--- src/rtl/parking_pkg.sv ---
// Shared types and constants for the parking lot entry barrier controller.
package parking_pkg;

   typedef enum logic [1:0] {
      IDLE   = 2'd0,
      CHECK  = 2'd1,
      OPEN   = 2'd2,
      LOCKED = 2'd3
   } state_t;

   localparam logic [31:0] PSD_KEY_DEFAULT = 32'd1359;
   localparam int unsigned COUNT_W = 8;

endpackage

--- src/rtl/parking_occupancy.sv ---
// Saturating occupancy counter; simultaneous entry and exit cancel out.
module parking_occupancy
   import parking_pkg::*;
#(
   parameter int unsigned CAPACITY = 8
) (
   input  logic               clk,
   input  logic               rst,
   input  logic               inc,
   input  logic               dec,
   output logic [COUNT_W-1:0] count,
   output logic               full
);

   localparam logic [COUNT_W-1:0] CAP = COUNT_W'(CAPACITY);
   localparam logic [COUNT_W-1:0] ONE = COUNT_W'(1);

   logic [COUNT_W-1:0] count_d;

   always_comb begin
      count_d = count;
      if (inc && !dec && count != CAP)
         count_d = count + ONE;
      else if (dec && !inc && count != '0)
         count_d = count - ONE;
   end

   // full tracks the next-state count so it lines up with count
   always_ff @(posedge clk) begin
      if (rst) begin
         count <= '0;
         full  <= 1'b0;
      end else begin
         count <= count_d;
         full  <= (count_d == CAP);
      end
   end

endmodule

--- src/rtl/parking_entry_ctrl.sv ---
// Entry barrier sequencer: passcode check with lockout, gate timing and occupancy.
//  state  | meaning
//  IDLE   | barrier closed, waiting for a car at the front sensor
//  CHECK  | car present, waiting for a passcode
//  OPEN   | barrier open, waiting for back sensor or timeout
//  LOCKED | too many wrong passcodes, keypad ignored
module parking_entry_ctrl
   import parking_pkg::*;
#(
   parameter int unsigned CAPACITY     = 8,
   parameter logic [31:0] PSD_KEY      = PSD_KEY_DEFAULT,
   parameter int unsigned MAX_TRIES    = 3,
   parameter int unsigned LOCK_CYCLES  = 16,
   parameter int unsigned GATE_TIMEOUT = 32
) (
   input  logic               clk,
   input  logic               rst,
   input  logic               f_sen,
   input  logic               b_sen,
   input  logic [31:0]        psd,
   input  logic               psd_valid,
   input  logic               exit_pulse,
   output logic               gate,
   output logic               err,
   output logic               lock,
   output logic               timeout,
   output logic               full,
   output logic [COUNT_W-1:0] count
);

   localparam logic [7:0]  TRIES_MAX = 8'(MAX_TRIES);
   localparam logic [31:0] OPEN_LAST = 32'(GATE_TIMEOUT - 1);
   localparam logic [31:0] LOCK_LAST = 32'(LOCK_CYCLES - 1);

   state_t      state_q, state_d;
   logic [7:0]  tries_q, tries_d;
   logic [31:0] timer_q, timer_d;
   logic        err_d, timeout_d, inc;

   always_comb begin
      state_d   = state_q;
      tries_d   = tries_q;
      timer_d   = timer_q;
      err_d     = 1'b0;
      timeout_d = 1'b0;
      inc       = 1'b0;
      case (state_q)
         IDLE: begin
            if (f_sen && !full) begin
               state_d = CHECK;
               tries_d = '0;
            end
         end
         CHECK: begin
            // a departing car wins over a keypad strobe in the same cycle
            if (!f_sen) begin
               state_d = IDLE;
               tries_d = '0;
            end else if (psd_valid) begin
               if (psd == PSD_KEY) begin
                  state_d = OPEN;
                  timer_d = '0;
               end else begin
                  err_d   = 1'b1;
                  tries_d = tries_q + 8'd1;
                  if (tries_d == TRIES_MAX) begin
                     state_d = LOCKED;
                     timer_d = '0;
                  end
               end
            end
         end
         OPEN: begin
            if (b_sen) begin
               state_d = IDLE;
               inc     = 1'b1;
            end else if (timer_q == OPEN_LAST) begin
               state_d   = IDLE;
               timeout_d = 1'b1;
            end else begin
               timer_d = timer_q + 32'd1;
            end
         end
         LOCKED: begin
            if (timer_q == LOCK_LAST) begin
               state_d = IDLE;
               tries_d = '0;
            end else begin
               timer_d = timer_q + 32'd1;
            end
         end
         default: state_d = IDLE;
      endcase
   end

   always_ff @(posedge clk) begin
      if (rst) begin
         state_q <= IDLE;
         tries_q <= '0;
         timer_q <= '0;
         gate    <= 1'b0;
         err     <= 1'b0;
         lock    <= 1'b0;
         timeout <= 1'b0;
      end else begin
         state_q <= state_d;
         tries_q <= tries_d;
         timer_q <= timer_d;
         gate    <= (state_d == OPEN);
         err     <= err_d;
         lock    <= (state_d == LOCKED);
         timeout <= timeout_d;
      end
   end

   parking_occupancy #(
      .CAPACITY (CAPACITY)
   ) u_occupancy (
      .clk   (clk),
      .rst   (rst),
      .inc   (inc),
      .dec   (exit_pulse),
      .count (count),
      .full  (full)
   );

endmodule
--- config.mk ---
export PLATFORM = ihp-sg13g2
export DESIGN_NAME = parking_entry_ctrl
export DESIGN_NICKNAME = d
export VERILOG_FILES = /design/src/rtl/parking_pkg.sv /design/src/rtl/parking_occupancy.sv /design/src/rtl/parking_entry_ctrl.sv
export SDC_FILE = /design/constraint.sdc
export NUM_CORES = 1
export LEC_CHECK = 0
export BUFFER_PORTS_ARGS = -buffer_cell sg13g2_buf_2
export CAP_MARGIN = 20
export CORE_MARGIN = 24
export CORE_UTILIZATION = 31
export CTS_BUF_LIST = sg13g2_buf_16
export DETAILED_ROUTE_END_ITERATION = 8
export PLACE_DENSITY = 0.47
export SETUP_SLACK_MARGIN = 0.2
export SYNTH_ARGS = -nofsm -noshare
export SYNTH_HDL_FRONTEND = slang
export SYNTH_HIERARCHICAL = 1
export SYNTH_SLANG_ARGS = --single-unit
--- constraint.sdc ---
create_clock -name clk -period 1.6 [get_ports clk]
set_clock_uncertainty 0.15 [all_clocks]
set_input_delay 0.08 -clock clk [delete_from_list [all_inputs] [get_ports clk]]
set_output_delay 0.08 -clock clk [all_outputs]
set_load 0.005 [all_outputs]
### Word level (Yosys, flattened, before mapping)

Index checks and enable logic that the tools add are counted.

* $add $sub $neg: 4
* eq/ne operators: 21
* multiplexer cells: 29
* bitwise operators: 4
* reduce and logical (&&, ||, !) cells: 16

Operator list (number)
* 32-bit two-way mux: 7
* 32-bit case mux with 3 select lines: 1
* 8-bit two-way mux: 7
* 32-bit by 1-bit adder with 32-bit output, second input constant: 1
* 32-bit by 11-bit == test with 1-bit output, second input constant: 1
* 32-bit by 4-bit == test with 1-bit output, second input constant: 1
* 32-bit by 5-bit == test with 1-bit output, second input constant: 1
* 8-bit case mux with 3 select lines: 1
* 8-bit by 1-bit adder with 8-bit output, second input constant: 2
* 2-bit two-way mux: 8
* 2-bit != test, second input constant: 7
* 3-bit != test, second input constant: 3
* 2-bit == test, second input constant: 4
* 8-bit by 2-bit == test with 1-bit output, second input constant: 1
* 8-bit by 4-bit == test with 1-bit output, second input constant: 1
* 8-bit by 4-bit != test with 1-bit output, second input constant: 1
* 2-bit case mux with 4 select lines: 1
* 8-bit nonzero test: 1
* 8-bit by 1-bit subtractor with 8-bit output, second input constant: 1
* 7-bit AND reduction: 1
* 3-bit nonzero test: 2
* 1-bit logical AND: 5
* 5-bit AND reduction: 1
* 1-bit two-way mux: 4
* 6 further kinds: 11

* register bits after elaboration: 55
* input port bits: 38
* output and inout bits: 13
* word-level logic and storage cells: 83

### Longest topological paths before layout

Gate-level depths: netlist (run 1).

* depth after elaboration: 8
* depth in mapped cells: 8
* depth with buffers taken out: 7

### Modules after synthesis

The synthesis (run 1) kept the hierarchy.

By module, submodules not included
* parking_entry_ctrl: times used 1, cells each 323, area an instance 4918.7 um^2, sequential area each 2253.5 um^2
* parking_occupancy: times used 1, cells each 96, area an instance 1324.4 um^2, sequential area each 440.9 um^2

### Least setup slack after synthesis (run 1)

OpenSTA, ideal clock, no wires.

* path type: register to register
* start point: register state_q[1]
* end point: register u_occupancy.full
* library setup time: 0.136 ns
* arrival time: 1.330 ns
* data required time: 1.314 ns
* setup slack: -0.015 ns
* cell stages (with the launch flop): 9
* path buffers: 1
* clock period less this slack: 1.615 ns
* path through: dfrbpq_1 buf_1 inv_1 nor2_1 nor2b_2 nand4_1 a21o_1 a21o_1 nor4_2

* cells in the longest elaborated chain, start to end: 8
* elaborated cells between the ends (all ways): 10
* classes of those cells: 2 x eq/ne; 3 x mux; 5 x reduce/logical

RTL lines
* start, declared: line parking_entry_ctrl.sv:35 `state_t state_q, state_d;`
* start signal, assigned: line parking_entry_ctrl.sv:106 `state_q <= state_d;`
* 2-bit == test (*): line parking_entry_ctrl.sv:47 `case (state_q)`
* 1-bit two-way mux (*): line parking_entry_ctrl.sv:47
* via inc: line parking_entry_ctrl.sv:38 `logic err_d, timeout_d, inc;`
* 1-bit zero test: line parking_occupancy.sv:24 `else if (dec && !inc && count != '0)`
* 1-bit logical AND (2 in series): line parking_occupancy.sv:24
* 8-bit two-way mux: line parking_occupancy.sv:24
* 8-bit two-way mux (*): line parking_occupancy.sv:22 `if (inc && !dec && count != CAP)`
* 8-bit by 4-bit == test with 1-bit output (*): line parking_occupancy.sv:35 `full <= (count_d == CAP);`
* end signal, assigned: line parking_occupancy.sv:35
* end, declared: line parking_occupancy.sv:12 `output logic full`

The timed path passes the listed nets; every way through them passes the cells marked *.
A chain may end at the register's enable or synchronous reset.

### Worst setup path in the final report (run 1)

* start point: register timer_q[5]
* end point: register timer_q[30]

* cells in the longest elaborated chain, start to end: 4
* elaborated cells between the ends (all ways): 10
* classes of those cells: 1 x add/sub; 4 x eq/ne; 4 x mux; 1 x reduce/logical

RTL lines
* start, declared: line parking_entry_ctrl.sv:37 `logic [31:0] timer_q, timer_d;`
* start signal, assigned: line parking_entry_ctrl.sv:108 `timer_q <= timer_d;`
* 32-bit by 1-bit adder with 32-bit output: line parking_entry_ctrl.sv:81, parking_entry_ctrl.sv:89
* 32-bit two-way mux: line parking_entry_ctrl.sv:77 `end else if (timer_q == OPEN_LAST) begin`
* 32-bit two-way mux: line parking_entry_ctrl.sv:74 `if (b_sen) begin`
* 32-bit case mux with 3 select lines: line parking_entry_ctrl.sv:47

Parallel ways exist; a longest one is shown, timed or not. The select of a mux whose other input is x is not followed.

==> results of run 1 <==
[timing repair]
action	in CTS	in global routing
pin swaps	34	38
endpoints found under the setup margin	46	46
hold buffers	2	0
setup buffers	18	20
endpoints found under the hold margin	2	0
gates resized for setup	37	26
[stage by stage]
stage	utilization, %	power, W	instance area, sq um
finish	44.2	0.00324	8510
global route	44.2	0.00334	8510
CTS	42.8	0.00327	8240
detailed placement	38.3	0.00199	7380
global placement	38.3	0.00199	7380
floorplan	-	0.00193	6640
[worst paths after layout]
check                           slack [ns]                startpoint                         endpoint
worst min register to register        0.17  timer_q[29]$_SDFFE_PP0P_         timer_q[29]$_SDFFE_PP0P_
worst max register to register         0.1   timer_q[5]$_SDFFE_PP0P_         timer_q[30]$_SDFFE_PP0P_
worst max-delay path                   0.1   timer_q[5]$_SDFFE_PP0P_         timer_q[30]$_SDFFE_PP0P_
worst min-delay path                  0.09                exit_pulse  u_occupancy/count[1]$_SDFF_PP0_
[area by class of cell]
cell class | count | area share, %
tie cells | 55 | 4.69
multi-input cells | 312 | 40.6
repair buffers | 148 | 15.6
inverters | 31 | 2.00
flip-flops and latches | 55 | 31.9
clock buffers | 9 | 4.80
clock inverters | 7 | 0.448
[power by group]
| group | switching (W) | internal (W) |
|---|---|---|
| registers | 0.00000110 | 0.00187 |
| logic | 0.0000677 | 0.0000528 |
| clock network | 0.000420 | 0.000831 |
[state kept, by name, indices dropped and copies added (netlist names)]
name and count:
lock 1, u_occupancy/full 1, tries_q 8, state_q 2, timeout 1, timer_q 32, gate 1, err 1
u_occupancy/count 8
[worst reg2reg max path, stage by stage (launching register included)]
cell and delay [ns]:
dfrbpq_1 0.18, buf_1 0.13, nand3_1 0.14, or4_1 0.28, buf_1 0.10, nor2_2 0.07
nand3_1 0.11, or4_1 0.17, nand3_1 0.05
[layer usage]
| layer | GRT usage [%] | share of wire, % | wire, um | vias up |
|---|---|---|---|---|
| Metal1 | - | - | - | 1877 |
| Metal2 | 12.5 | 54 | 7470 | 1586 |
| Metal5 | 0 | 0 | 0 | - |
| Metal4 | 0 | 1.1 | 147 | 0 |
| Metal3 | 8.25 | 45 | 6180 | 35 |
[synthesized netlist by cell type, types with 11 or more instances]
library cell  count  area, sq um
o21ai_1          20          181
nand3_1          29          263
dfrbpq_1         55         2690
a221oi_1         12          174
inv_1            31          169
xnor2_1          16          232
nor3_1           18          163
nor4_1           23          250
buf_1            11         79.8
nor2_1           47          341
nand4_1          20          218
a21oi_1          16          145
nand2_1          28          203
and2_1           12          109
[cell families after synthesis]
logic type      Yosys count
simple gates            228
compound gates           60
flops                    55
buf+inv                  50
xor+xnor                 22
mux                       2
other cells               2
==> results.cfg, run 1 <==
[timing]
fmax_mhz = 665
worstMarginPinSlew_ns = 0.229
report.final.slew_viol_count = 0
hold_viol_final = 0
drv_fanout = 0
timing.slew.headroom_pct = 90.9
whs_ns = 0.0901
fin_ws_ns = 0.0959
tns_ns = 0
finalCritPeriodShare_pct = 94.0
rsz0062_at_grt = true
finalSetupViolCount = 0
fin_crit_ns = 1.50

[route]
dr.pass1.iters = 5
vias_per_cell = 5.67
drc_errors = 0
num_vias = 3498
drt-total-wl_mm = 13.8
ant_nets = 0
drtIter0Drc = 188
routedWlPerCell_um = 22.4

[min_path]
min_path_cells = 5
hold_class = primary input to flop

[synthesis]
synth_area_sq_mm = 0.00624
avgSynthCellArea_sq_um = 14.9
synthMuxAreaShare_pct = 0.581
seq_area_frac_synth_pct = 43.2
synth_comb_area_leader = simple AND/OR/NAND/NOR gates
synth_xor_area_share_pct = 5.12
ys_seq_elements = 55
synth-simple-area-share_pct = 35.0
syn_inst = 419
yosysWarnings = 4
synthFlopType = dfrbpq_1
yosysUniqueCellTypes = 35
synth_compound_area_share_pct = 10.3

[critical_path]
worstPathMaxFanout = 5
rr_worst_depth = 8
arrival_ns = 1.40
end_kind = flop
cp_num_buf_inv = 2
crit_chain = buf_1, nand3_1, or4_1, buf_1, nor2_2, nand3_1, or4_1, nand3_1
critical_path_class = flop to flop
critPathLaunchType = flop
slowest_stage = or4_1
cp_common_cell = nand3_1
critPathMaxStageDelay_ns = 0.28
required_ns = 1.49
cp_top_family = simple AND/OR/NAND/NOR gates
crit_cells = 8

[clock_network]
clk_root_buffer_cell = buf_16
cts_sinks = 55
clk_pin_slew_worst_paths_ns = 0.03
cts_tree = done
cts_buffer_depth = 2
cts-buffers-inserted = 9
insertion_delay_ns = 0.17
htree_levels = 3

[floorplan]
initial_core_util_pct = 32.4
die_x_um = 190
io_pins = 51
fp.dieH_um = 190
rows = 36
die_area_sq_mm = 0.0361
num_tap_cells = 0
core_sq_mm = 0.0193

[global_routing]
grt.overflow.total = 0
antenna_found_initial = 0
grt_max_degree = 9
first_global_vias = 3461
grt_pass1_wl_mm = 21.5
grt_usage_pct = 5.06

[layout]
fillers = 1229
layout_common_cells = 70 x buf_1, 67 x buf_2, 55 x tiehi
multiInputGateArea_sq_mm = 0.00346
drive_gt1_share_pct = 23.5
area_growth_pct = 36.3
layout_commonest_cell = buf_1
n_antenna_cell = 0
layout.nets = 650
final_cells = 617
seq_area_sq_mm = 0.00271

[placed_design]
gp_congestion = 0.582
dp_hpwl_mm = 10.5
pre_cts_slack_ns = -0.107
io_buffer_count = 50
placed_cells = 561

[outcome]
status = finished, final reports clean

[job]
maxCapViolCount = 0

[power_and_ir_drop]
p_leak_nw = 703
ir_drop_uv = 6190
p_per_area_mw_per_mm2 = 381
No activity file was read; power rests on OpenSTA's default activity.
==> inputs of run 2 (changes only) <==
Settings changed: SYNTH_HIERARCHICAL 1 to unset.
==> results.cfg, run 2 <==
[job]
maxCapViolCount = 0

[timing]
fin_crit_ns = 1.51
hold_viol_final = 0
finalSetupViolCount = 0
finalCritPeriodShare_pct = 94.4
drv_fanout = 0
fmax_mhz = 662
report.final.slew_viol_count = 0
worstMarginPinSlew_ns = 0.503
timing.slew.headroom_pct = 79.9
rsz0062_at_grt = true

[global_routing]
grt.overflow.total = 0
grt_usage_pct = 4.97
antenna_found_initial = 0
grt_pass1_wl_mm = 20.7
grt_max_degree = 9
first_global_vias = 3349

[layout]
top_register = timer_q
drive_gt1_share_pct = 29.3
final_util_pct = 44.1
fillers = 1195
reg_top3 = timer_q x32, tries_q x8, u_occupancy.count x8
multiInputGateArea_sq_mm = 0.00340
seq_area_sq_mm = 0.00271
layout_commonest_cell = buf_2
largest_register_ffs = 32
layout_common_cells = 74 x buf_2, 73 x buf_1, 55 x tiehi
area_growth_pct = 37.7
n_antenna_cell = 0
stdcell_area_sq_mm = 0.00844
layout.nets = 630

[route]
drc_errors = 0
vias_per_cell = 5.48
metal3_length_mm = 6.42
wl_metal4_um = 103
ant_nets = 0
drtIter0Drc = 133
routedWlPerCell_um = 22.1
drt-total-wl_mm = 13.1
dr.pass1.iters = 4
wl_metal2_mm = 6.55
num_vias = 3239

[synthesis]
synthFlopType = dfrbpq_1
avgSynthCellArea_sq_um = 15.9
ys_seq_elements = 55
yosysUniqueCellTypes = 38
synth.most_common_cell = dfrbpq_1
synth_common_cells = 55 x dfrbpq_1, 33 x nor2_1, 27 x nand2_1
seq_area_frac_synth_pct = 43.9
yosysWarnings = 1
yosysTopAreaCellShare_pct = 43.9
synth_area_sq_mm = 0.00613
synthTopCellsByArea = dfrbpq_1 44%, nor2_1 3.9%, nor4_1 3.9%
syn_inst = 385
synth_area_leader_cell = dfrbpq_1

[floorplan]
die_area_sq_mm = 0.0356
num_tap_cells = 0
fp.dieH_um = 189
io_pins = 51
rows = 36
core_sq_mm = 0.0191
die_x_um = 189
initial_core_util_pct = 32.0

[critical_path]
required_ns = 1.49
r2r-end = timer_q[5]$_SDFFE_PP0P_
end_kind = flop
critical_path_class = flop to flop
rr_startpoint = timer_q[22]$_SDFFE_PP0P_
crit_path_end = timer_q[5]$_SDFFE_PP0P_
arrival_ns = 1.40
rr_worst_depth = 8
r2r_slack_ns = 0.09
worstPathMaxFanout = 8
critPathLaunchType = flop
cp-startpoint = timer_q[22]$_SDFFE_PP0P_

[placed_design]
dp_hpwl_mm = 10.0
io_buffer_count = 50
dpl-instance-area_sq_mm = 0.00734
gp_congestion = 0.594

[power_and_ir_drop]
ir_drop_uv = 6640
p_per_area_mw_per_mm2 = 392
p_leak_nw = 708
finalPower_w = 0.00331

[clock_network]
insertion_delay_ns = 0.17
cts_buffer_depth = 2
htree_levels = 3
cts_tree = done
clk_root_buffer_cell = buf_16
cts-buffers-inserted = 9
cts_sinks = 55
clk_pin_slew_worst_paths_ns = 0.02

[min_path]
min_path_cells = 3
hold_class = primary input to flop
min_from = b_sen

[outcome]
status = finished, final reports clean
[run 2: cell types whose count changed in the layout (fill, tap and decap cells not counted), sizes merged, moves of 4 or more]
| cell | change |
|---|---|
| inv | -21 |
| buf | +11 |
| xor2 | +10 |
| a221oi | -8 |
| and2 | -8 |
| nand3 | -7 |
| nand4 | -7 |
| nor2 | +6 |
| nor3 | -4 |
[run 2: layout make-up]
type,count,share of cell area [%]
multi-input combinational,297,40.3
timing repair buffer,158,16.9
clock buffer,9,4.83
tie,55,4.73
clock inverter,1,0.0645
inverter,16,1.10
sequential,55,32.1
[run 2: repair_timing]
action                     4_1_cts  5_1_grt
setup buffers                   25       18
resized for setup               42       24
hold endpoints to repair         1        0
pin swaps                       38       39
setup endpoints to repair       45       50
hold buffers                     1        0
[run 2: how the worst min path moves through the flow]
stage	endpoint
final	timeout$_SDFF_PP0_
after global routing	timeout$_SDFF_PP0_
after CTS	timeout$_SDFF_PP0_
after detailed placement	state_q[0]$_SDFF_PP0_
after global placement	state_q[0]$_SDFF_PP0_
after floorplan	timeout$_SDFF_PP0_
[run 2: logic make-up (layout without fill, tap and decap cells)]
logic type	count (synthesis)	after routing	share of synthesized area, %
multiplexers	3	3	0.888
AO/OA/AOI/OAI	51	51	8.19
flip-flops	55	55	43.9
AND/OR/NAND/NOR	214	214	35.7
buffers and inverters	32	184	4.35
XOR/XNOR	29	29	6.86
other	1	55	0.118
[run 2: worst max-delay path, cell delays in order (launching register included)]
cell and delay [ns]:
dfrbpq_1 0.19, nor3_1 0.18, and4_1 0.22, buf_1 0.08
and3_2 0.23, buf_1 0.12, nor4_2 0.05, xnor2_1 0.12
nor2_2 0.05
[run 2: metal layers]
layer / track usage (%) / vias up / part of all wire, %
Metal5: 0 / - / 0
Metal4: 0 / 0 / 0.79
Metal3: 8.99 / 24 / 49
Metal2: 11.1 / 1443 / 50
Metal1: - / 1772 / -
[run 2: report_power, final]
part | internal (W) | switching (W)
Combinational | 0.0000939 | 0.0000921
Sequential | 0.00189 | 0.0000177
Clock | 0.000819 | 0.000395
Total | 0.00280 | 0.000505
[run 2: through the flow]
| stage | TNS, ns | setup slack [ns] | hold slack [ns] | std cells |
|---|---|---|---|---|
| floorplan | 0 | 0.238 | 0.0586 | 439 |
| global placement | -1.28 | -0.127 | 0.116 | 537 |
| detailed placement | -1.08 | -0.132 | 0.120 | 537 |
| CTS | 0 | 0.0812 | 0.000193 | 573 |
| global route | -0.133 | -0.0246 | 0.00659 | 591 |
| finish | 0 | 0.0903 | 0.0125 | 591 |
